This run uses the ASAP7 PDK with modified .lib files. The gates' delay, capacitance and power values were changed, so the results differ from those of the original ASAP7. The other PDK files (.lef, .gds, wire RC) are unchanged.

$ cat src/rtl/mult_div_unit.sv
// Iterative signed multiply / divide unit: one shift-add or restoring-subtract
// step per clock on operand magnitudes, with sign correction in the DONE state.
module mult_div_unit #(
   parameter int unsigned WIDTH = 32
) (
   input  logic             clock,
   input  logic             ctrl_reset,
   input  logic [WIDTH-1:0] data_operandA,
   input  logic [WIDTH-1:0] data_operandB,
   input  logic             ctrl_MULT,
   input  logic             ctrl_DIV,
   output logic [WIDTH-1:0] data_result,
   output logic             data_exception,
   output logic             data_resultRDY
);

   localparam int unsigned CW = $clog2(WIDTH + 1);
   localparam int unsigned DW = 2 * WIDTH;
   localparam int unsigned PW = 2 * WIDTH + 1;

   typedef enum logic [1:0] {
      IDLE,
      MUL,
      DIV,
      DONE
   } state_t;

   state_t           state;
   logic             is_mul;
   logic             neg;
   logic             div_zero;
   logic [WIDTH-1:0] opnd;
   logic [PW-1:0]    acc;
   logic [CW-1:0]    cnt;

   logic [WIDTH-1:0] mag_a;
   logic [WIDTH-1:0] mag_b;
   logic [WIDTH:0]   add_sum;
   logic [WIDTH:0]   shifted;
   logic [WIDTH+1:0] diff;
   logic [PW-1:0]    acc_next;
   logic [DW-1:0]    prod_s;
   logic [WIDTH-1:0] quo_s;
   logic [WIDTH-1:0] res_c;
   logic             exc_c;

   // acc holds {hi, multiplier} for MUL and {remainder, dividend/quotient} for DIV
   always_comb begin
      mag_a    = data_operandA[WIDTH-1] ? WIDTH'(0) - data_operandA : data_operandA;
      mag_b    = data_operandB[WIDTH-1] ? WIDTH'(0) - data_operandB : data_operandB;
      add_sum  = acc[PW-1:WIDTH] + (acc[0] ? {1'b0, opnd} : '0);
      shifted  = acc[DW-1:WIDTH-1];
      diff     = {1'b0, shifted} - {2'b00, opnd};
      acc_next = acc;
      if (is_mul) begin
         acc_next = {1'b0, add_sum, acc[WIDTH-1:1]};
      end else if (diff[WIDTH+1]) begin
         acc_next = {shifted, acc[WIDTH-2:0], 1'b0};
      end else begin
         acc_next = {diff[WIDTH:0], acc[WIDTH-2:0], 1'b1};
      end
   end

   // Sign correction and exception detection applied to the finished magnitude
   always_comb begin
      prod_s = neg ? DW'(0) - acc[DW-1:0] : acc[DW-1:0];
      quo_s  = neg ? WIDTH'(0) - acc[WIDTH-1:0] : acc[WIDTH-1:0];
      res_c  = '0;
      exc_c  = 1'b0;
      if (is_mul) begin
         res_c = prod_s[WIDTH-1:0];
         exc_c = prod_s[DW-1:WIDTH] != {WIDTH{prod_s[WIDTH-1]}};
      end else if (div_zero) begin
         res_c = '0;
         exc_c = 1'b1;
      end else begin
         res_c = quo_s;
         exc_c = !neg && acc[WIDTH-1];
      end
   end

   // Control FSM; a start pulse in any state aborts and restarts
   always_ff @(posedge clock) begin
      if (!ctrl_reset) begin
         state          <= IDLE;
         is_mul         <= 1'b0;
         neg            <= 1'b0;
         div_zero       <= 1'b0;
         opnd           <= '0;
         acc            <= '0;
         cnt            <= '0;
         data_result    <= '0;
         data_exception <= 1'b0;
         data_resultRDY <= 1'b0;
      end else begin
         data_resultRDY <= 1'b0;
         if (ctrl_MULT || ctrl_DIV) begin
            is_mul   <= ctrl_MULT;
            neg      <= data_operandA[WIDTH-1] ^ data_operandB[WIDTH-1];
            div_zero <= !ctrl_MULT && (data_operandB == '0);
            opnd     <= ctrl_MULT ? mag_a : mag_b;
            acc      <= PW'(ctrl_MULT ? mag_b : mag_a);
            cnt      <= '0;
            state    <= ctrl_MULT ? MUL : DIV;
         end else begin
            case (state)
               MUL, DIV: begin
                  acc <= acc_next;
                  cnt <= cnt + CW'(1);
                  if (cnt == CW'(WIDTH - 1)) begin
                     state <= DONE;
                  end
               end
               DONE: begin
                  data_result    <= res_c;
                  data_exception <= exc_c;
                  data_resultRDY <= 1'b1;
                  state          <= IDLE;
               end
               default: state <= IDLE;
            endcase
         end
      end
   end

endmodule

$ cat config.mk
export PLATFORM = asap7
export DESIGN_NAME = mult_div_unit
export DESIGN_NICKNAME = d
export VERILOG_FILES = /design/src/rtl/mult_div_unit.sv
export SDC_FILE = /design/constraint.sdc
export NUM_CORES = 1
export LEC_CHECK = 0
export ABC_AREA = 1
export BUFFER_PORTS_ARGS = -buffer_cell BUFx4_ASAP7_75t_R
export CAP_MARGIN = 20
export CORE_MARGIN = 2
export CORE_UTILIZATION = 57
export CORNER = TC
export CTS_CLUSTER_SIZE = 40
export DETAILED_ROUTE_END_ITERATION = 8
export GPL_TIMING_DRIVEN = 0
export PLACE_DENSITY = 0.84
export SLEW_MARGIN = 20
export SYNTH_ARGS = -nofsm -noshare
export SYNTH_HDL_FRONTEND = slang
export SYNTH_SLANG_ARGS = --single-unit
export TC_NLDM_LIB_FILES = /design/modified/asap7sc7p5t_AO_RVT_TT_nldm_211120.lib /design/modified/asap7sc7p5t_INVBUF_RVT_TT_nldm_220122.lib /design/modified/asap7sc7p5t_OA_RVT_TT_nldm_211120.lib /design/modified/asap7sc7p5t_SIMPLE_RVT_TT_nldm_211120.lib /design/modified/asap7sc7p5t_SEQ_RVT_TT_nldm_220123.lib
$ cat constraint.sdc
# times in ps, capacitances in fF
create_clock -name clock -period 440 [get_ports clock]
set_clock_uncertainty 10 [all_clocks]
set_input_delay 22 -clock clock [delete_from_list [all_inputs] [get_ports clock]]
set_output_delay 22 -clock clock [all_outputs]
set_load 5 [all_outputs]
$ cat asap7_excerpts/config.mk
# Excerpt of asap7/config.mk
# The design's config.mk overrides what is set with ?=.
export DONT_USE_CELLS          = *x1p*_ASAP7* *xp*_ASAP7*
export DONT_USE_CELLS          += SDF* ICG*
export PLACE_DENSITY ?= 0.60
export MIN_ROUTING_LAYER       ?= M2
export MIN_CLK_ROUTING_LAYER   ?= M4
export MAX_ROUTING_LAYER       ?= M7
$ cat asap7_excerpts/tech.lef
# Excerpt of asap7/lef/asap7_tech_1x_201209.lef
LAYER M2
  TYPE ROUTING ;
  DIRECTION HORIZONTAL ;
  WIDTH 0.018 ;
  PITCH 0.045 0.036 ;
END M2
LAYER M3
  TYPE ROUTING ;
  DIRECTION VERTICAL ;
  PITCH 0.036 ;
  WIDTH 0.018 ;
END M3
LAYER M4
  TYPE ROUTING ;
  DIRECTION HORIZONTAL ;
  PITCH 0.048 ;
  WIDTH 0.024 ;
END M4
LAYER M5
  TYPE ROUTING ;
  DIRECTION VERTICAL ;
  PITCH 0.048 ;
  WIDTH 0.024 ;
END M5
LAYER M6
  TYPE ROUTING ;
  DIRECTION HORIZONTAL ;
  PITCH 0.064 ;
  WIDTH 0.032 ;
END M6
LAYER M7
  TYPE ROUTING ;
  DIRECTION VERTICAL ;
  PITCH 0.064 ;
  WIDTH 0.032 ;
  TYPE ROUTING ;
  DIRECTION VERTICAL ;
END M7
# Excerpt of asap7/lef/asap7sc7p5t_28_R_1x_220121a.lef
SITE asap7sc7p5t
  CLASS CORE ;
  SIZE 0.054 BY 0.270 ;
END asap7sc7p5t
$ cat asap7_excerpts/setRC.tcl
# Excerpt of asap7/setRC.tcl
# Resistance in kohm and capacitance in fF, per um of wire. Final timing uses extracted values instead.
set_layer_rc -layer M2 -resistance 4.62311E-02 -capacitance 1.84542E-01
set_layer_rc -layer M3 -resistance 3.63251E-02 -capacitance 1.53955E-01
set_layer_rc -layer M4 -resistance 2.03083E-02 -capacitance 1.89434E-01
set_layer_rc -layer M5 -resistance 1.93005E-02 -capacitance 1.71593E-01
set_layer_rc -layer M6 -resistance 1.18619E-02 -capacitance 1.76146E-01
set_layer_rc -layer M7 -resistance 1.25311E-02 -capacitance 1.47030E-01
set_wire_rc -signal -resistance 3.23151E-02 -capacitance 1.73323E-01
set_wire_rc -clock -resistance 5.13971E-02 -capacitance 1.44549E-01
$ cat asap7_excerpts/modified/cells.lib
/* Modified .lib (not the original ASAP7 values) */
/* An excerpt, not the whole library; the values are the modified ones that the flow read. It holds,
   for a selection of cell families, the type with the most total area after synthesis (run 1). It
   also covers part of the worst setup path after synthesis (run 1). Delay tables are given for some
   arcs of that path, cut to the rows and columns near its slews and loads. Where several tables fit
   an arc's edges, the slowest sets its delay; tables that set no delay on this path are left out.
   The other tables are samples, cut to their first index points. All files have the units and
   conditions of the first. Other cells, attributes and tables are omitted. */
/* /design/modified/asap7sc7p5t_AO_RVT_TT_nldm_211120.lib (modified) */
library (asap7sc7p5t_AO_RVT_TT_nldm_211120) {
  delay_model : table_lookup;
  capacitive_load_unit (1,ff);
  leakage_power_unit : "1pW";
  time_unit : "1ps";
  voltage_unit : "1V";
  nom_voltage : 0.7;
  lu_table_template (delay_template_7x7_x1) {
    variable_1 : input_net_transition;
    variable_2 : total_output_net_capacitance;
  }
  power_lut_template (power_template_7x7_x1) {
    variable_1 : input_transition_time;
    variable_2 : total_output_net_capacitance;
  }
  cell (AOI211x1_ASAP7_75t_R) {
    area : 0.17496;
    pin (Y) {
      direction : output;
      function : "(!A1 * !B * !C) + (!A2 * !B * !C)";
      max_capacitance : 46.08;
      timing () {
        related_pin : "A1";
        timing_sense : negative_unate;
        timing_type : combinational;
        cell_fall (delay_template_7x7_x1) {
          index_1 ("20, 40");
          index_2 ("0.72, 1.44, 2.88, 5.76");
          values ( \
            "17.1141, 21.2412, 29.3122, 45.1779", \
            "21.0439, 25.5521, 33.9702, 49.8444" \
          );
        }
      }
    }
    pin (A1) {
      direction : input;
      capacitance : 0.870633;
    }
    pin (A2) {
      direction : input;
      capacitance : 0.959361;
    }
    pin (B) {
      direction : input;
      capacitance : 0.933512;
    }
    pin (C) {
      direction : input;
      capacitance : 1.02204;
    }
  }
  cell (AOI21x1_ASAP7_75t_R) {
    area : 0.11664;
    leakage_power () {
      value : 87.6017;
    }
    pin (Y) {
      direction : output;
      function : "(!A1 * !B) + (!A2 * !B)";
      max_capacitance : 23.04;
      internal_power () {
        related_pin : "B";
        when : "(!A1 * !A2)";
        rise_power (power_template_7x7_x1) {
          index_1 ("5, 10, 20");
          index_2 ("0.36, 0.72, 1.44");
          values ( \
            "0.357656, 0.363222, 0.370012", \
            "0.349556, 0.356478, 0.362739", \
            "0.349187, 0.3491, 0.351273" \
          );
        }
      }
    }
    pin (A1) {
      direction : input;
      capacitance : 1.17927;
    }
    pin (A2) {
      direction : input;
      capacitance : 1.02109;
    }
    pin (B) {
      direction : input;
      capacitance : 1.20243;
    }
  }
}
/* /design/modified/asap7sc7p5t_INVBUF_RVT_TT_nldm_220122.lib (modified) */
library (asap7sc7p5t_INVBUF_RVT_TT_nldm_211120) {
  lu_table_template (delay_template_7x7_x1) {
    variable_1 : input_net_transition;
    variable_2 : total_output_net_capacitance;
  }
  cell (BUFx2_ASAP7_75t_R) {
    area : 0.0729;
    leakage_power () {
      value : 64.1202;
    }
    pin (Y) {
      direction : output;
      function : "A";
      max_capacitance : 92.16;
    }
    pin (A) {
      direction : input;
      capacitance : 0.438109;
    }
  }
  cell (BUFx3_ASAP7_75t_R) {
    area : 0.08748;
    pin (Y) {
      direction : output;
      function : "A";
      max_capacitance : 92.16;
      timing () {
        related_pin : "A";
        timing_sense : positive_unate;
        timing_type : combinational;
        cell_fall (delay_template_7x7_x1) {
          index_1 ("40, 80");
          index_2 ("2.88, 5.76, 11.52");
          values ( \
            "41.8639, 47.1525, 56.328", \
            "53.8514, 59.4485, 68.9379" \
          );
        }
      }
    }
    pin (A) {
      direction : input;
      capacitance : 0.516264;
    }
  }
  cell (INVx1_ASAP7_75t_R) {
    area : 0.04374;
    leakage_power () {
      value : 33.2532;
    }
    pin (Y) {
      direction : output;
      function : "!A";
      max_capacitance : 46.08;
      timing () {
        related_pin : "A";
        timing_sense : negative_unate;
        timing_type : combinational;
        cell_fall (delay_template_7x7_x1) {
          index_1 ("5, 10, 20, 40");
          index_2 ("0.72, 1.44");
          values ( \
            "6.84591, 9.57169", \
            "8.79284, 11.5819", \
            "11.521, 15.2467", \
            "15.1267, 20.3178" \
          );
        }
      }
    }
    pin (A) {
      direction : input;
      capacitance : 0.458747;
    }
  }
}
/* /design/modified/asap7sc7p5t_OA_RVT_TT_nldm_211120.lib (modified) */
library (asap7sc7p5t_OA_RVT_TT_nldm_211120) {
  lu_table_template (delay_template_7x7_x1) {
    variable_1 : input_net_transition;
    variable_2 : total_output_net_capacitance;
  }
  cell (OA21x2_ASAP7_75t_R) {
    area : 0.10206;
    leakage_power () {
      value : 92.4674;
    }
    pin (Y) {
      direction : output;
      function : "(A1 * B) + (A2 * B)";
      max_capacitance : 92.16;
      timing () {
        related_pin : "A1";
        timing_sense : positive_unate;
        timing_type : combinational;
        cell_fall (delay_template_7x7_x1) {
          index_1 ("20, 40");
          index_2 ("1.44, 2.88");
          values ( \
            "33.4449, 37.6469", \
            "39.0089, 43.2401" \
          );
        }
      }
    }
    pin (A1) {
      direction : input;
      capacitance : 0.560231;
    }
    pin (A2) {
      direction : input;
      capacitance : 0.59074;
    }
    pin (B) {
      direction : input;
      capacitance : 0.578381;
    }
  }
}
/* /design/modified/asap7sc7p5t_SIMPLE_RVT_TT_nldm_211120.lib (modified) */
library (asap7sc7p5t_SIMPLE_RVT_TT_nldm_211120) {
  lu_table_template (delay_template_7x7_x1) {
    variable_1 : input_net_transition;
    variable_2 : total_output_net_capacitance;
  }
  power_lut_template (power_template_7x7_x1) {
    variable_1 : input_transition_time;
    variable_2 : total_output_net_capacitance;
  }
  cell (AND2x2_ASAP7_75t_R) {
    area : 0.08748;
    leakage_power () {
      value : 58.4165;
    }
    pin (Y) {
      direction : output;
      function : "(A * B)";
      max_capacitance : 92.16;
      timing () {
        related_pin : "A";
        timing_sense : positive_unate;
        timing_type : combinational;
        cell_rise (delay_template_7x7_x1) {
          index_1 ("5, 10");
          index_2 ("1.44, 2.88, 5.76");
          values ( \
            "21.1913, 25.099, 31.8882", \
            "22.5123, 26.4082, 33.2235" \
          );
        }
      }
      internal_power () {
        related_pin : "B";
        rise_power (power_template_7x7_x1) {
          index_1 ("5, 10");
          index_2 ("1.44, 2.88");
          values ( \
            "0.187354, 0.195836", \
            "0.183735, 0.192124" \
          );
        }
      }
    }
    pin (A) {
      direction : input;
      capacitance : 0.372161;
    }
    pin (B) {
      direction : input;
      capacitance : 0.405268;
    }
  }
  cell (FAx1_ASAP7_75t_R) {
    area : 0.20412;
    pin (CON) {
      direction : output;
      function : "(!A * !B) + (!A * !CI) + (!B * !CI)";
      max_capacitance : 46.08;
      timing () {
        related_pin : "CI";
        timing_sense : negative_unate;
        timing_type : combinational;
        when : "(!A * B)";
        cell_rise (delay_template_7x7_x1) {
          index_1 ("20, 40");
          index_2 ("0.72, 1.44, 2.88, 5.76");
          values ( \
            "32.5573, 40.8657, 56.9608, 89.1021", \
            "41.5706, 50.1733, 66.2759, 98.2143" \
          );
        }
      }
    }
    pin (SN) {
      direction : output;
      function : "(A * B * !CI) + (A * !B * CI) + (!A * B * CI) + (!A * !B * !CI)";
      max_capacitance : 46.08;
    }
    pin (A) {
      direction : input;
      capacitance : 1.66253;
    }
    pin (B) {
      direction : input;
      capacitance : 1.81701;
    }
    pin (CI) {
      direction : input;
      capacitance : 1.35996;
    }
  }
  cell (MAJx2_ASAP7_75t_R) {
    area : 0.13122;
    leakage_power () {
      value : 92.4213;
    }
    pin (Y) {
      direction : output;
      function : "(A * B) + (A * C) + (B * C)";
      max_capacitance : 92.16;
    }
    pin (A) {
      direction : input;
      capacitance : 0.543832;
    }
    pin (B) {
      direction : input;
      capacitance : 1.02622;
    }
    pin (C) {
      direction : input;
      capacitance : 0.872699;
    }
  }
  cell (NAND2x1_ASAP7_75t_R) {
    area : 0.08748;
    leakage_power () {
      value : 47.4425;
    }
    pin (Y) {
      direction : output;
      function : "(!A) + (!B)";
      max_capacitance : 46.08;
      timing () {
        related_pin : "A";
        timing_sense : negative_unate;
        timing_type : combinational;
        cell_rise (delay_template_7x7_x1) {
          index_1 ("20, 40, 80");
          index_2 ("1.44, 2.88, 5.76");
          values ( \
            "26.8189, 35.161, 51.5624", \
            "36.208, 45.9676, 62.5219", \
            "49.8319, 62.8515, 83.4361" \
          );
        }
      }
    }
    pin (A) {
      direction : input;
      capacitance : 1.00999;
    }
    pin (B) {
      direction : input;
      capacitance : 1.01014;
    }
  }
  cell (NOR2x1_ASAP7_75t_R) {
    area : 0.08748;
    leakage_power () {
      value : 55.8027;
    }
    pin (Y) {
      direction : output;
      function : "(!A * !B)";
      max_capacitance : 46.08;
      timing () {
        related_pin : "A";
        timing_sense : negative_unate;
        timing_type : combinational;
        cell_rise (delay_template_7x7_x1) {
          index_1 ("5, 10, 20");
          index_2 ("0.72, 1.44");
          values ( \
            "13.7693, 17.9317", \
            "16, 20.1953", \
            "19.5418, 24.2101" \
          );
        }
      }
    }
    pin (A) {
      direction : input;
      capacitance : 0.821115;
    }
    pin (B) {
      direction : input;
      capacitance : 0.834088;
    }
  }
  cell (OR3x1_ASAP7_75t_R) {
    area : 0.08748;
    leakage_power () {
      value : 55.3204;
    }
    pin (Y) {
      direction : output;
      function : "(A) + (B) + (C)";
      max_capacitance : 46.08;
      timing () {
        related_pin : "A";
        timing_sense : positive_unate;
        timing_type : combinational;
        cell_rise (delay_template_7x7_x1) {
          index_1 ("5, 10, 20");
          index_2 ("0.72, 1.44, 2.88");
          values ( \
            "20.7553, 25.5294, 34.6019", \
            "23.3694, 28.1344, 37.2213", \
            "27.8544, 32.631, 41.7278" \
          );
        }
      }
    }
    pin (A) {
      direction : input;
      capacitance : 0.408141;
    }
    pin (B) {
      direction : input;
      capacitance : 0.381613;
    }
    pin (C) {
      direction : input;
      capacitance : 0.38181;
    }
  }
  cell (XOR2x2_ASAP7_75t_R) {
    area : 0.16038;
    leakage_power () {
      value : 165.114;
    }
    pin (Y) {
      direction : output;
      function : "(A * !B) + (!A * B)";
      max_capacitance : 92.16;
      timing () {
        related_pin : "A";
        timing_sense : positive_unate;
        timing_type : combinational;
        when : "!B";
        cell_rise (delay_template_7x7_x1) {
          index_1 ("5, 10");
          index_2 ("1.44, 2.88");
          values ( \
            "24.4132, 28.5535", \
            "25.6916, 29.8292" \
          );
        }
      }
    }
    pin (A) {
      direction : input;
      capacitance : 0.727461;
    }
    pin (B) {
      direction : input;
      capacitance : 0.767904;
    }
  }
}
/* /design/modified/asap7sc7p5t_SEQ_RVT_TT_nldm_220123.lib (modified) */
library (asap7sc7p5t_SEQ_RVT_TT_nldm_220123) {
  lu_table_template (delay_template_7x7) {
    variable_1 : input_net_transition;
    variable_2 : total_output_net_capacitance;
  }
  power_lut_template (passive_power_template_7x1) {
    variable_1 : input_transition_time;
  }
  cell (DFFHQNx1_ASAP7_75t_R) {
    area : 0.2916;
    leakage_power () {
      value : 188.384;
    }
    pin (QN) {
      direction : output;
      function : "IQN";
      max_capacitance : 46.08;
      timing () {
        related_pin : "CLK";
        timing_sense : non_unate;
        timing_type : rising_edge;
        cell_fall (delay_template_7x7) {
          index_1 ("5, 10");
          index_2 ("0.72, 1.44");
          values ( \
            "45.3965, 50.6291", \
            "47.1353, 52.3665" \
          );
        }
      }
    }
    pin (CLK) {
      direction : input;
      capacitance : 0.417768;
      internal_power () {
        when : "(!D * !QN)";
        fall_power (passive_power_template_7x1) {
          index_1 ("5, 10");
          values ( \
            "0.745988, 0.741527" \
          );
        }
      }
    }
    pin (D) {
      direction : input;
      capacitance : 0.491763;
    }
    ff (IQN,IQNN) {
      clocked_on : "CLK";
      next_state : "!D";
    }
  }
}
# results with the modified .lib
Word-level counts from Yosys, hierarchy flattened --
Cells that the tools add are included.
Word-level totals: register bits after elaboration 142, input bits 68, logic and storage cells 56
Operators by class: mux-type cells 20, equality and inequality tests 6, bitwise operators 3, reductions and logical operators 10, $add $sub $neg 7
Operator list (count):
- two-way mux 65 bit | 4
- two-way mux 32 bit | 8
- subtractor 1 x 32 -> 32 bit, first input constant | 3
- two-way mux 64 bit | 1
- subtractor 1 x 64 -> 64 bit, first input constant | 1
- subtractor 33 x 32 -> 34 bit | 1
- adder 33 x 32 -> 33 bit | 1
- zero test 32 bit | 1
- != test 32 bit | 1
- two-way mux 2 bit | 4
- adder 6 x 1 -> 6 bit, second input constant | 1
- == test 6 x 5 -> 1 bit, second input constant | 1
- == test 2 bit, second input constant | 2
- OR reduction 2 bit | 2
- two-way mux 1 bit | 3
- != test 3 bit, second input constant | 1
- == test 2 x 1 -> 1 bit, second input constant | 1
- logical AND 1 bit | 2
- zero test 1 bit | 2
- inverter 1 bit | 2
- AND reduction 2 bit | 1
- nonzero test 2 bit | 1
- logical OR 1 bit | 1
- XOR 1 bit | 1

Depth between registers and ports, before layout --
Gate-level depths: netlist (run 1).
word-level depth 5, depth in mapped cells 17

Least setup slack after synthesis (run 1) --
Ideal clock, no wire load.
kind reg2reg, start register acc[31], end register acc[36], slack -26.2 ps, path buffers 2, stages on the path, launching flop included 14, arrival 435.2 ps, library setup time 21.0 ps, path through DFFHQNx1 BUFx2 NAND2x1 INVx1 FAx1 AO211x2 AO21x1 AO221x1 AOI211x1 BUFx3 OA21x2 AOI21x1 INVx1 AOI21x1
Between the ends: longest elaborated chain between the ends 5
RTL lines:
- start, declared | line 33 | logic [PW-1:0] acc;
- start signal, assigned | line 102 | acc <= PW'(ctrl_MULT ? mag_b : mag_a);
- start signal, assigned | line 108 | acc <= acc_next;
- subtractor 33 x 32 -> 34 bit | line 53 | diff = {1'b0, shifted} - {2'b00, opnd};
- two-way mux 65 bit | line 57 | end else if (diff[WIDTH+1]) begin
- two-way mux 65 bit | line 55 | if (is_mul) begin
- two-way mux 65 bit | line 106 | case (state)
- two-way mux 65 bit | line 97 | if (ctrl_MULT || ctrl_DIV) begin
No other way between the ends. The select of a mux whose other input is x is not followed. A chain may end at the register's enable or synchronous reset.

Final worst setup path (run 1) --
start register acc[0], end register acc[48]
Between the ends: longest elaborated chain between the ends 5
RTL lines:
- two-way mux 32 bit | line 51 | add_sum = acc[PW-1:WIDTH] + (acc[0] ? {1'b0, opnd} : '0);
- adder 33 x 32 -> 33 bit | line 51
- two-way mux 65 bit | line 55
- two-way mux 65 bit | line 106
- two-way mux 65 bit | line 97
No other way between the ends. The select of a mux whose other input is x is not followed.

Use of the excerpt's cells after synthesis (run 1) --
Instances and area:
- DFFHQNx1 | count 142, area 41.407 µm²
- AND2x2 | count 339, area 29.656 µm²
- AOI21x1 | count 217, area 25.311 µm²
- XOR2x2 | count 152, area 24.378 µm²
- NOR2x1 | count 171, area 14.959 µm²
- INVx1 | count 318, area 13.909 µm²
- OA21x2 | count 120, area 12.247 µm²
- NAND2x1 | count 93, area 8.136 µm²
- BUFx2 | count 87, area 6.342 µm²
- AOI211x1 | count 14, area 2.449 µm²
- MAJx2 | count 16, area 2.100 µm²
- BUFx3 | count 18, area 1.575 µm²
- OR3x1 | count 10, area 0.875 µm²
- FAx1 | count 2, area 0.408 µm²
- types not in the excerpt (34) | count 692, area 78.265 µm²
- total | count 2391, area 262.017 µm²

Cell delays on the worst setup path before layout (run 1) --
Ideal clock, no wire load.
Launch: kind reg2reg, clock arrival at the launching flip-flop 0.0 ps
Arcs:
- DFFHQNx1 | pins CLK -> QN, transitions rise -> fall, slew at the input 0.0 ps, load capacitance 0.44 fF, cell delay 41.6 ps, output arrival 41.6 ps
- BUFx2 | pins A -> Y, transitions fall -> fall, slew at the input 16.3 ps, load capacitance 4.81 fF, cell delay 39.7 ps, output arrival 81.3 ps
- NAND2x1 | pins A -> Y, transitions fall -> rise, slew at the input 28.3 ps, load capacitance 1.63 fF, cell delay 31.9 ps, output arrival 113.2 ps
- INVx1 | pins A -> Y, transitions rise -> fall, slew at the input 35.7 ps, load capacitance 1.36 fF, cell delay 18.7 ps, output arrival 131.9 ps
- FAx1 | pins CI -> CON, transitions fall -> rise, slew at the input 20.3 ps, load capacitance 1.71 fF, cell delay 44.0 ps, output arrival 175.9 ps
- AO211x2 | pins A1 -> Y, transitions rise -> rise, slew at the input 78.2 ps, load capacitance 2.27 fF, cell delay 47.7 ps, output arrival 223.7 ps
- AO21x1 | pins A1 -> Y, transitions rise -> rise, slew at the input 17.4 ps, load capacitance 1.77 fF, cell delay 23.2 ps, output arrival 246.8 ps
- AO221x1 | pins B2 -> Y, transitions rise -> rise, slew at the input 19.0 ps, load capacitance 3.14 fF, cell delay 35.8 ps, output arrival 282.6 ps
- AOI211x1 | pins A1 -> Y, transitions rise -> fall, slew at the input 32.2 ps, load capacitance 2.50 fF, cell delay 30.0 ps, output arrival 312.6 ps
- BUFx3 | pins A -> Y, transitions fall -> fall, slew at the input 42.3 ps, load capacitance 9.44 fF, cell delay 53.7 ps, output arrival 366.3 ps
- OA21x2 | pins A1 -> Y, transitions fall -> fall, slew at the input 35.8 ps, load capacitance 1.02 fF, cell delay 36.6 ps, output arrival 402.9 ps
- AOI21x1 | pins A2 -> Y, transitions fall -> rise, slew at the input 12.6 ps, load capacitance 0.46 fF, cell delay 10.8 ps, output arrival 413.7 ps
- INVx1 | pins A -> Y, transitions rise -> fall, slew at the input 12.8 ps, load capacitance 1.02 fF, cell delay 10.8 ps, output arrival 424.5 ps
- AOI21x1 | pins A2 -> Y, transitions fall -> rise, slew at the input 11.7 ps, load capacitance 0.49 fF, cell delay 10.7 ps, output arrival 435.2 ps
End of the path: arrival 435.2 ps, data required time 409.0 ps, slack -26.2 ps

# results with the modified .lib
==> key figures, run 1 <==
Outcome
  • Status: finished with violations
  • Violated checks: negative setup slack

Routing
  • Mean routed wirelength per cell: 3.00 um
  • DR DRC count: 0
  • M4 Wirelength: 1480 um
  • DR pass1 iterations: 4
  • Via count: 23963
  • Initial DRC Count: 550
  • ANT nets after route: 0
  • WL M2: 2460 um
  • M3 wire len: 4020 um
  • Total length of routed wires: 8570 um
  • Vias per inst: 8.40

Clocking
  • CTS tree: done
  • CTS Sinks: 142
  • Maximum buffer depth of the clock tree: 2
  • Worst-path clk slew: 20 ps
  • Root buffer cell: BUFx8
  • CTS H-tree depth: 4
  • Num CTS Buffers: 17
  • Insertion delay to the later sink of the worst-skew pair: 109 ps

Synthesis
  • Number of library cell types mapped by synthesis: 48
  • Ys Warns: 1
  • Syn avg cell area: 0.110 um2
  • Cell taking the most area after synthesis: DFFHQNx1
  • Synth top area share: 15.8%
  • Cells after synthesis: 2391
  • Syn_nets: 2461
  • Synth Register Bits: 142
  • Cell Area, Synth: 262 um2
  • Largest cells by area after synthesis: DFFHQNx1, AND2x2, AOI21x1
  • Sequential fraction of the synthesis area: 15.8%

Floorplan
  • Initial Util: 58.2%
  • Die Wd: 25.4 um
  • Core area: 450 um2
  • I/O pin total: 102
  • Core Rows: 78
  • Die Y: 25.4 um
  • Die ar.: 647 um2

Timing
  • Hold slack: 1.77 ps
  • Post-layout min period: 505 ps
  • Slew Viols, Final: 0
  • Final Setup Violations: 33
  • Relative slew slack: 64.8%
  • Final hold violation count: 0
  • RSZ-0062 raised after global routing: true
  • Fmax achieved: 1980 MHz
  • Fin worst setup slack: -64.7 ps
  • Worst-Margin Slew: 113 ps
  • Period utilisation layout: 115%

Pwr
  • Leak: 187 nW
  • Tot Pwr: 1.63 mW
  • Clk pwr share: 28.6%
  • Pwr Density: 5290 mW/mm2
  • NetSw: 0.511 mW
  • Net Sw Frac: 31.4%
  • P_int: 1.12 mW
  • Combinational power share: 37.7%
  • Worst IR Drop VDD: 3670 uV
  • Flop pwr share: 33.7%

Cells and area
  • Filler cell count: 2041
  • Commonest non-fill, non-tap cells in the layout: AND2x2, INVx1, AO21x1
  • N_diodes: 0
  • Final instance area: 308 um2
  • Commonest non-fill, non-tap cell in the layout: AND2x2
  • Ratio of cells with drive above 1 in the final layout: 47.2%
  • P&R area growth vs syn: 17.5%
  • Final layout net count: 2753

Global route
  • Largest net degree at the start of global routing: 17
  • Vias in the first global route: 21395
  • First-pass GRT wire length: 12200 um
  • Total track usage: 15.0%
  • Grt ovf: 0

Worst hold path
  • Hold Path Class: primary input to flip-flop
  • Hold Startpoint: data_operandA[27]

Placed design
  • Placer Congestion: 0.714
  • Detailed Place HPWL: 6600 um
  • # port buffers: 98
  • Placement Setup Slack: -81.8 ps
  • Dpl cell area: 277 um2

Critical path
  • Slowest CP cell: DFFHQNx2
  • Worst setup path startpoint: acc[0]
  • Critical path cell sequence: INVx4 -> BUFx12f -> BUFx12f -> AO21x1 -> AND2x4 -> AND2x4 -> AOI21x1 -> OR3x1 -> NAND2x2 -> BUFx3 -> AOI21x1 -> XOR2x2 -> AND2x4 -> OAI21x1 -> AOI21x1
  • CP Capture Type: flip-flop
  • CP Max Fanout: 7
  • Slowest cell delay on critical path: 80 ps
  • Critical path type: flip-flop to flip-flop
  • Reg2reg start: acc[0]
  • Worst EP arrival: 582 ps
  • Startpoint types: flip-flop
  • Worst EP required: 517 ps

Job
  • Max cap viols: 0
[timing repair]
item | CTS | global route
cloned | 10 | 1
pin swaps | 48 | 44
hold endpoints to repair | 55 | 0
setup endpoints to repair | 36 | 37
hold buffers | 66 | 0
resized for setup | 143 | 56
setup buffers | 75 | 35
[per-layer routing]
| metal | up-vias | part of all wire [%] | track usage [%] |
|---|---|---|---|
| M1 | 8523 | - | - |
| M2 | 12428 | 29 | 30.7 |
| M3 | 2569 | 47 | 30.3 |
| M4 | 403 | 17 | 6.15 |
| M5 | 31 | 6.3 | 5.96 |
| M6 | 9 | 0.28 | 0.0187 |
| M7 | - | 0.46 | 0.501 |
[metrics by stage]
step	std cells	utilization [%]	TNS [ps]
finish	2852	68.3	-1491
global route	2852	68.3	-1653
CTS	2820	67.2	-962
detailed placement	2645	61.5	-2307
global placement	2645	61.5	-2049
floorplan	2391	-	-7.13
[kinds of logic after synthesis]
group | after synthesis | share of synthesized area [%]
simple gates | 799 | 27.5
xor+xnor | 183 | 11.2
fa+ha+maj | 18 | 0.957
compound gates | 792 | 34.8
flops | 142 | 15.8
buf+inv | 457 | 9.73
[flip-flops by register name, summed over array words and instances, names as in the netlist]
register        count
acc                65
cnt                 6
data_exception      1
data_result        32
data_resultRDY      1
div_zero            1
is_mul              1
neg                 1
opnd               32
state               2
[worst paths after layout]
kind	end	slack, ps	cells past startpoint
worst max-delay path	acc[48]	-65	15
worst min-delay path	acc[27]	2	5
worst max register to register	acc[48]	-65	15
worst min register to register	cnt[3]	52	1
[cell usage after synthesis (all sizes together)]
library cell,n
INV,333
AO22,27
FA,2
OAI21,70
AO21,228
BUF,124
AOI211,14
NOR3,2
MAJ,16
AO31,24
AND2,344
AO211,4
AND4,21
AO32,8
OA211,2
OA21,120
AND5,4
OR4,1
AOI22,35
NAND2,97
DFFHQN,142
XNOR2,30
OAI22,1
XOR2,153
AND3,140
AO221,34
OR3,11
AOI21,217
NAND3,1
AOI221,8
NOR2,178
[final cells by class]
class                           instances  area, um2  area share (%)
Tap cell                              156       4.55            1.48
Buffer                                113       11.6            3.77
Clock buffer                           19       5.50            1.79
Sequential cell                       142       41.6            13.5
Multi-Input combinational cell       1792        199            64.8
Timing Repair Buffer                  284       26.7            8.68
Inverter                              333       15.5            5.02
Clock inverter                         13       2.87           0.933
[critical path, delay by kind of cell, from the launching register on]
family | cells | cell delay, ps
buf+inv | 4 | 122
simple gates | 5 | 155
flops | 1 | 80
xor+xnor | 1 | 37
compound gates | 5 | 75
[power groups by stage]
stage / combinational [mW] / clock [mW] / sequential [mW]
2_1_floorplan: 0.464 / 0 / 0.559
3_3_place_gp: 0.543 / 0 / 0.564
3_5_place_dp: 0.550 / 0 / 0.565
4_1_cts: 0.588 / 0.462 / 0.547
5_1_grt: 0.626 / 0.477 / 0.548
6_report: 0.613 / 0.466 / 0.548
No activity file was read; power rests on OpenSTA's default activity.
==> run 2: changes to the inputs <==
Settings changed: SKIP_LAST_GASP set to 1.
# results with the modified .lib
==> run 2 against run 1 <==
- utilization shrank 0.065 points
- sequential cell count is the same
- the run still ends with negative setup slack unresolved
- non-clock buffer count grew 3
- critical path type unchanged
- clock-buffer cell count is the same
- maximum frequency grew 0.26%
- register-to-register slack is essentially flat
- via count grew 0.39%
- largest cell class unchanged
- first-iteration DRC count shrank 4.0%
==> key figures, run 2 (same netlist as run 1, synthesis figures left out) <==
Pwr
  • Pwr Density: 5300 mW/mm2 (+0.28%)
  • Worst IR Drop VDD: 3660 uV (-0.26%)
  • Leak: 187 nW (-0.30%)

Critical path
  • CP Max Fanout: 7 (unchanged)
  • Worst EP arrival: 582 ps (about the same)
  • CP Capture Type: flip-flop
  • Critical path type: flip-flop to flip-flop
  • R2R cell count: 15 (unchanged)
  • Slowest cell delay on critical path: 79 ps (about the same)
  • Critical path cell sequence: INVx4 -> BUFx12f -> BUFx12f -> AO21x1 -> AND2x4 -> AND2x4 -> AOI21x1 -> OR3x1 -> NAND2x2 -> BUFx6f -> AOI21x1 -> AND2x2 -> NOR2x2 -> OAI21x1 -> AOI21x1
  • Critical Path Stages: 15 (unchanged)
  • Cell family with most CP delay: simple AND/OR/NAND/NOR gates
  • Critical path's most frequent cell: AOI21x1
  • Slowest CP cell: DFFHQNx2
  • Startpoint types: flip-flop
  • Worst EP required: 518 ps (about the same)
  • CP Buf/Inv Count: 4 (unchanged)

Routing
  • DR pass1 iterations: 6 (+2)
  • Mean routed wirelength per cell: 3.00 um (-0.15%)
  • Via count: 24057 (+0.39%)
  • Initial DRC Count: 528 (-4.0%)
  • Total length of routed wires: 8560 um (about the same)
  • Vias per inst: 8.43 (+0.29%)
  • DR DRC count: 0 (unchanged)
  • ANT nets after route: 0 (unchanged)

Outcome
  • Violated checks: negative setup slack
  • Status: finished with violations

Timing
  • Final Setup Violations: 35 (+6.1%)
  • Worst-Margin Slew: 112 ps (-0.564 ps)
  • Fmax achieved: 1990 MHz (+0.26%)
  • Post-layout min period: 503 ps (-1.32 ps)
  • Final hold violation count: 0 (unchanged)
  • Hold slack: 1.42 ps (-0.349 ps)
  • Period utilisation layout: 114% (-0.30 points)
  • Fin worst setup slack: -63.4 ps (+1.32 ps)
  • Slew Viols, Final: 0 (unchanged)
  • Relative slew slack: 65.0% (+0.18 points)
  • RSZ-0062 raised after global routing: true

Global route
  • Grt ovf: 0 (unchanged)
  • Largest net degree at the start of global routing: 17 (unchanged)
  • Vias in the first global route: 21406 (+0.051%)
  • First-pass GRT wire length: 12200 um (about the same)
  • Total track usage: 15.1% (+0.016 points)

Cells and area
  • Area of the multi-input gates: 199 um2 (-0.23%)
  • N_diodes: 0 (unchanged)
  • Ratio of cells with drive above 1 in the final layout: 46.6% (-0.53 points)
  • Biggest regs: acc: 65 flops, data_result: 32 flops, opnd: 32 flops
  • Filler cell count: 2052 (+0.54%)
  • Final layout net count: 2756 (+0.11%)
  • P&R area growth vs syn: 17.3% (about the same)
  • Register area: 41.6 um2 (unchanged)
  • Commonest non-fill, non-tap cell in the layout: AND2x2
  • Biggest register: acc
  • Commonest non-fill, non-tap cells in the layout: AND2x2, INVx1, AO21x1
  • Max reg flops: 65 (unchanged)

Floorplan
  • Die Y: 25.4 um (unchanged)
  • Core Rows: 78 (unchanged)
  • Initial Util: 58.2% (unchanged)
  • Die Wd: 25.4 um (unchanged)
  • Core area: 450 um2 (unchanged)
  • I/O pin total: 102 (unchanged)
  • Die ar.: 647 um2 (unchanged)

Clocking
  • CTS tree: done
  • Worst-path clk slew: 19 ps (about the same)
  • CTS Sinks: 142 (unchanged)
  • Insertion delay to the later sink of the worst-skew pair: 108 ps (about the same)
  • CTS H-tree depth: 4 (unchanged)
  • Root buffer cell: BUFx8
  • Num CTS Buffers: 17 (unchanged)
  • Maximum buffer depth of the clock tree: 2 (unchanged)

Placed design
  • # port buffers: 98 (unchanged)
  • Detailed Place HPWL: 6600 um (unchanged)
  • Placement Setup Slack: -81.8 ps (unchanged)
  • Placer Congestion: 0.714 (unchanged)

Job
  • Max cap viols: 0 (unchanged)

Worst hold path
  • Hold Path Class: primary input to flip-flop
  • Hold Path Cell Cnt: 5 (unchanged)
==> run 2: cell count changes in the layout (fill, tap and decap cells not counted), moves of 3 or more <==
| cell | change |
|---|---|
| AND3x4 | -3 |
| AO21x2 | -3 |
| AND3x1 | +8 |
| INVx2 | -4 |
| AND3x2 | -5 |
| AO21x1 | +3 |
| INVx1 | +4 |
| BUFx3 | +5 |
==> run 2: per-layer routing <==
metal	vias up	wire [um]	global-route usage, %
M1	8529	-	-
M2	12509	2420	30.8
M3	2569	4030	30.4
M4	402	1520	6.04
M5	32	521	5.85
M6	16	15	0.0187
M7	-	57	0.501
==> run 2: cell type report <==
class	count	share of cell area, %
Timing Repair Buffer	288	8.79
Clock inverter	13	0.934
Sequential cell	142	13.5
Inverter	333	5.01
Multi-Input combinational cell	1792	64.7
Tap cell	156	1.48
Clock buffer	19	1.79
Buffer	112	3.74
==> run 2: final timing paths <==
kind,start,end,slack [ps]
max reg2reg,acc[0],acc[60],-63
min,data_operandA[27],acc[27],1
min reg2reg,cnt[3],cnt[3],52
max,acc[0],acc[60],-63
==> run 2: report_power, final <==
group	switching (mW)	internal [mW]	total [mW]
Sequential	0.0212	0.527	0.549
Combinational	0.307	0.309	0.616
Clock	0.183	0.282	0.465
==> run 2: per-stage QoR <==
step / instances / util, % / area [um2] / power [mW] / setup TNS [ps]
global placement: 2645 / 61.5 / 277 / 1.11 / -2049
global route: 2855 / 68.3 / 307 / 1.65 / -1600
finish: 2855 / 68.3 / 307 / 1.63 / -1398
detailed placement: 2645 / 61.5 / 277 / 1.11 / -2307
floorplan: 2391 / - / 263 / 1.02 / -7.13
CTS: 2820 / 67.1 / 302 / 1.60 / -1108
==> run 2: worst reg2reg max path, stage by stage, from the launching register on <==
cell,delay [ps]
DFFHQNx2,79
INVx4,28
BUFx12f,36
BUFx12f,29
AO21x1,20
AND2x4,23
AND2x4,21
AOI21x1,18
OR3x1,61
NAND2x2,34
BUFx6f,34
AOI21x1,16
AND2x2,30
NOR2x2,16
OAI21x1,18
AOI21x1,15
==> run 2: what timing repair did <==
| item | in CTS | in global routing |
|---|---|---|
| hold buffers | 66 | 0 |
| setup buffers | 75 | 39 |
| pin swaps | 44 | 47 |
| endpoints found under the hold margin | 55 | 0 |
| gates resized for setup | 120 | 60 |
| setup endpoints to repair | 36 | 37 |
| gates cloned | 10 | 0 |
==> run 3: changes to the inputs <==
Settings changed: PLACE_DENSITY 0.84 to 0.8.
# results with the modified .lib
==> run 3 against run 2 <==
- the run still ends with negative setup slack unresolved
- maximum frequency is 1.3% lower
- via count is 2.7% lower
- utilization decreased by 1.0 points
- setup slack lost 6.7 ps
- first-iteration DRC count fell by 23%
- non-clock buffer count is 14 lower
- largest cell class unchanged
- register-to-register slack worse by 7 ps
- global-route usage shrank 0.24 points
- critical endpoint is now acc[44]
- critical path type unchanged
- sequential power about the same
- clock-buffer cell count fell by 2
==> key figures, run 3 (same netlist as run 1, synthesis figures left out) <==
Pwr
  • NetSw: 0.512 mW (+0.13%)
  • Net Sw Frac: 31.5% (+0.15 points)
  • P_int: 1.11 mW (-0.57%)
  • Worst IR Drop VDD: 2790 uV (-24%)
  • Leak: 182 nW (-2.5%)
  • Combinational power share: 37.2% (-0.6 points)
  • Flop pwr share: 33.7% (about the same)
  • Pwr Density: 5360 mW/mm2 (+1.1%)
  • Clk pwr share: 29.1% (+0.6 points)

Cells and area
  • Max reg flops: 65 (unchanged)
  • Commonest non-fill, non-tap cell in the layout: AND2x2
  • Fin util: 67.3% (-1.0 points)
  • Commonest non-fill, non-tap cells in the layout: AND2x2, INVx1, AO21x1
  • Biggest regs: acc: 65 flops, data_result: 32 flops, opnd: 32 flops
  • Biggest register: acc
  • N_diodes: 0 (unchanged)
  • Post-route insts no fill: 2840 (-0.53%)
  • Final layout net count: 2742 (-0.51%)
  • P&R area growth vs syn: 15.6%
  • Ratio of cells with drive above 1 in the final layout: 45.2% (-1.4 points)

Timing
  • Slew Viols, Final: 0 (unchanged)
  • Final Setup Violations: 34 (-2.9%)
  • Relative slew slack: 62.1% (-2.8 points)
  • RSZ-0062 raised after global routing: true
  • Worst-Margin Slew: 121 ps (+9.05 ps)
  • Post-layout min period: 510 ps (+6.68 ps)
  • Period utilisation layout: 116% (+1.5 points)
  • Fmax achieved: 1960 MHz (-1.3%)
  • Fin worst setup slack: -70.1 ps (-6.68 ps)
  • Final hold violation count: 0 (unchanged)
  • Setup TNS: -1409 ps (-11.3 ps)

Routing
  • Mean routed wirelength per cell: 2.92 um (-2.6%)
  • M4 Wirelength: 1280 um (-15%)
  • Total length of routed wires: 8290 um (-3.1%)
  • M3 wire len: 3970 um (-1.6%)
  • Via count: 23413 (-2.7%)
  • DR top layer: M7
  • WL M2: 2530 um (+4.6%)
  • DR DRC count: 0 (unchanged)
  • DR pass1 iterations: 6 (unchanged)
  • ANT nets after route: 0 (unchanged)
  • Initial DRC Count: 405 (-23%)
  • Vias per inst: 8.24 (-2.2%)

Clocking
  • Maximum buffer depth of the clock tree: 2 (unchanged)
  • CTS tree: done
  • Insertion delay to the later sink of the worst-skew pair: 114 ps (+6 ps)
  • Num CTS Buffers: 17 (unchanged)
  • Worst-path clk slew: 19 ps (about the same)
  • CTS H-tree depth: 4 (unchanged)
  • Root buffer cell: BUFx8
  • CTS Sinks: 142 (unchanged)

Global route
  • Grt ovf: 0 (unchanged)
  • Largest net degree at the start of global routing: 17 (unchanged)
  • Total track usage: 14.8% (-0.24 points)
  • Vias in the first global route: 20653 (-3.5%)
  • First-pass GRT wire length: 11900 um (-1.8%)

Floorplan
  • I/O pin total: 102 (unchanged)
  • Core Rows: 78 (unchanged)
  • Initial Util: 58.2% (unchanged)
  • Die Wd: 25.4 um (unchanged)
  • Die ar.: 647 um2 (unchanged)
  • Core area: 450 um2 (unchanged)
  • Die Y: 25.4 um (unchanged)

Critical path
  • Critical path cell sequence: INVx4 -> BUFx12f -> BUFx12f -> AO21x1 -> AND2x4 -> AND2x2 -> AOI21x1 -> OR3x1 -> NAND2x2 -> XNOR2x1 -> NOR2x1 -> AOI21x1 -> INVx2 -> AOI21x1 -> NOR2x2
  • CP Capture Type: flip-flop
  • Critical path's most frequent cell: AOI21x1
  • Slowest CP cell: DFFHQNx2
  • Worst R2R Setup Slack: -70 ps (-7 ps)
  • CP Buf/Inv Count: 4 (unchanged)
  • Worst EP arrival: 593 ps (+11 ps)
  • CP Max Fanout: 10 (+3)
  • Slowest cell delay on critical path: 87 ps (+8 ps)
  • Critical path type: flip-flop to flip-flop
  • Cell family with most CP delay: simple AND/OR/NAND/NOR gates
  • Worst EP required: 523 ps (+4 ps)
  • Startpoint types: flip-flop

Outcome
  • Violated checks: negative setup slack
  • Status: finished with violations

Worst hold path
  • Hold Path Class: primary input to flip-flop

Placed design
  • Placement Setup Slack: -80.0 ps (+1.75 ps)
  • Detailed Place HPWL: 6680 um (+1.2%)
  • Placed Instances: 2645 (unchanged)
  • Placer Congestion: 0.712 (-0.28%)
  • # port buffers: 98 (unchanged)

Job
  • Max cap viols: 0 (unchanged)
-- run 3: cell count changes in the layout (fill, tap and decap cells not counted), sizes merged --
cell | before | now
BUF | 419 | 403
CKINVDC | 7 | 8
-- run 3: power groups by stage --
stage               combinational [mW]  clock, mW  sequential, mW
floorplan                        0.464          0           0.559
global placement                 0.547          0           0.565
detailed placement               0.552          0           0.565
CTS                              0.581      0.469           0.548
global route                     0.620      0.482           0.548
finish                           0.604      0.472           0.548
-- run 3: path summary, 6_finish.rpt --
path / startpoint / to / cells after the start
setup / recovery: acc[0] / acc[44] / 15
hold / removal: data_operandA[26] / acc[26] / 5
setup reg to reg: acc[0] / acc[44] / 15
hold reg to reg: cnt[3] / cnt[3] / 1
-- run 3: routing by layer --
layer  global-route usage (%)  vias to the layer above
M6                          0                        2
M1                          -                     8499
M4                       4.72                      322
M2                       31.5                    12354
M3                       30.4                     2215
M7                     0.0605                        -
M5                       5.41                       21
-- run 3: final cells by class --
cell class | instances | area [um2]
timing repair buffer | 273 | 25.1
sequential | 142 | 41.6
clock buffer | 17 | 5.31
clock inverter | 14 | 3.32
tap | 156 | 4.55
multi-input combinational | 1792 | 197
fill | 2252 | 147
buffer | 113 | 11.1
inverter | 333 | 15.2
-- run 3: stage by stage --
step	hold WS, ps	power (mW)	area (um2)
2_1_floorplan	19.2	1.02	263
3_5_place_dp	48.6	1.12	277
3_3_place_gp	47.2	1.11	277
5_1_grt	0.00747	1.65	303
6_report	0.613	1.62	303
4_1_cts	0.227	1.60	299
-- run 3: timing repair --
| item | 4_1_cts | 5_1_grt |
|---|---|---|
| cloned | 3 | 0 |
| pin swaps | 28 | 30 |
| endpoints found under the hold margin | 66 | 6 |
| setup buffers | 71 | 28 |
| setup endpoints to repair | 37 | 40 |
| resized for setup | 78 | 33 |
| hold buffers | 68 | 5 |
-- run 3: worst min-delay path, cell delays in order --
cell,delay [ps]
BUFx4,29
INVx1,16
XOR2x2,38
AOI21x1,14
AOI21x1,9
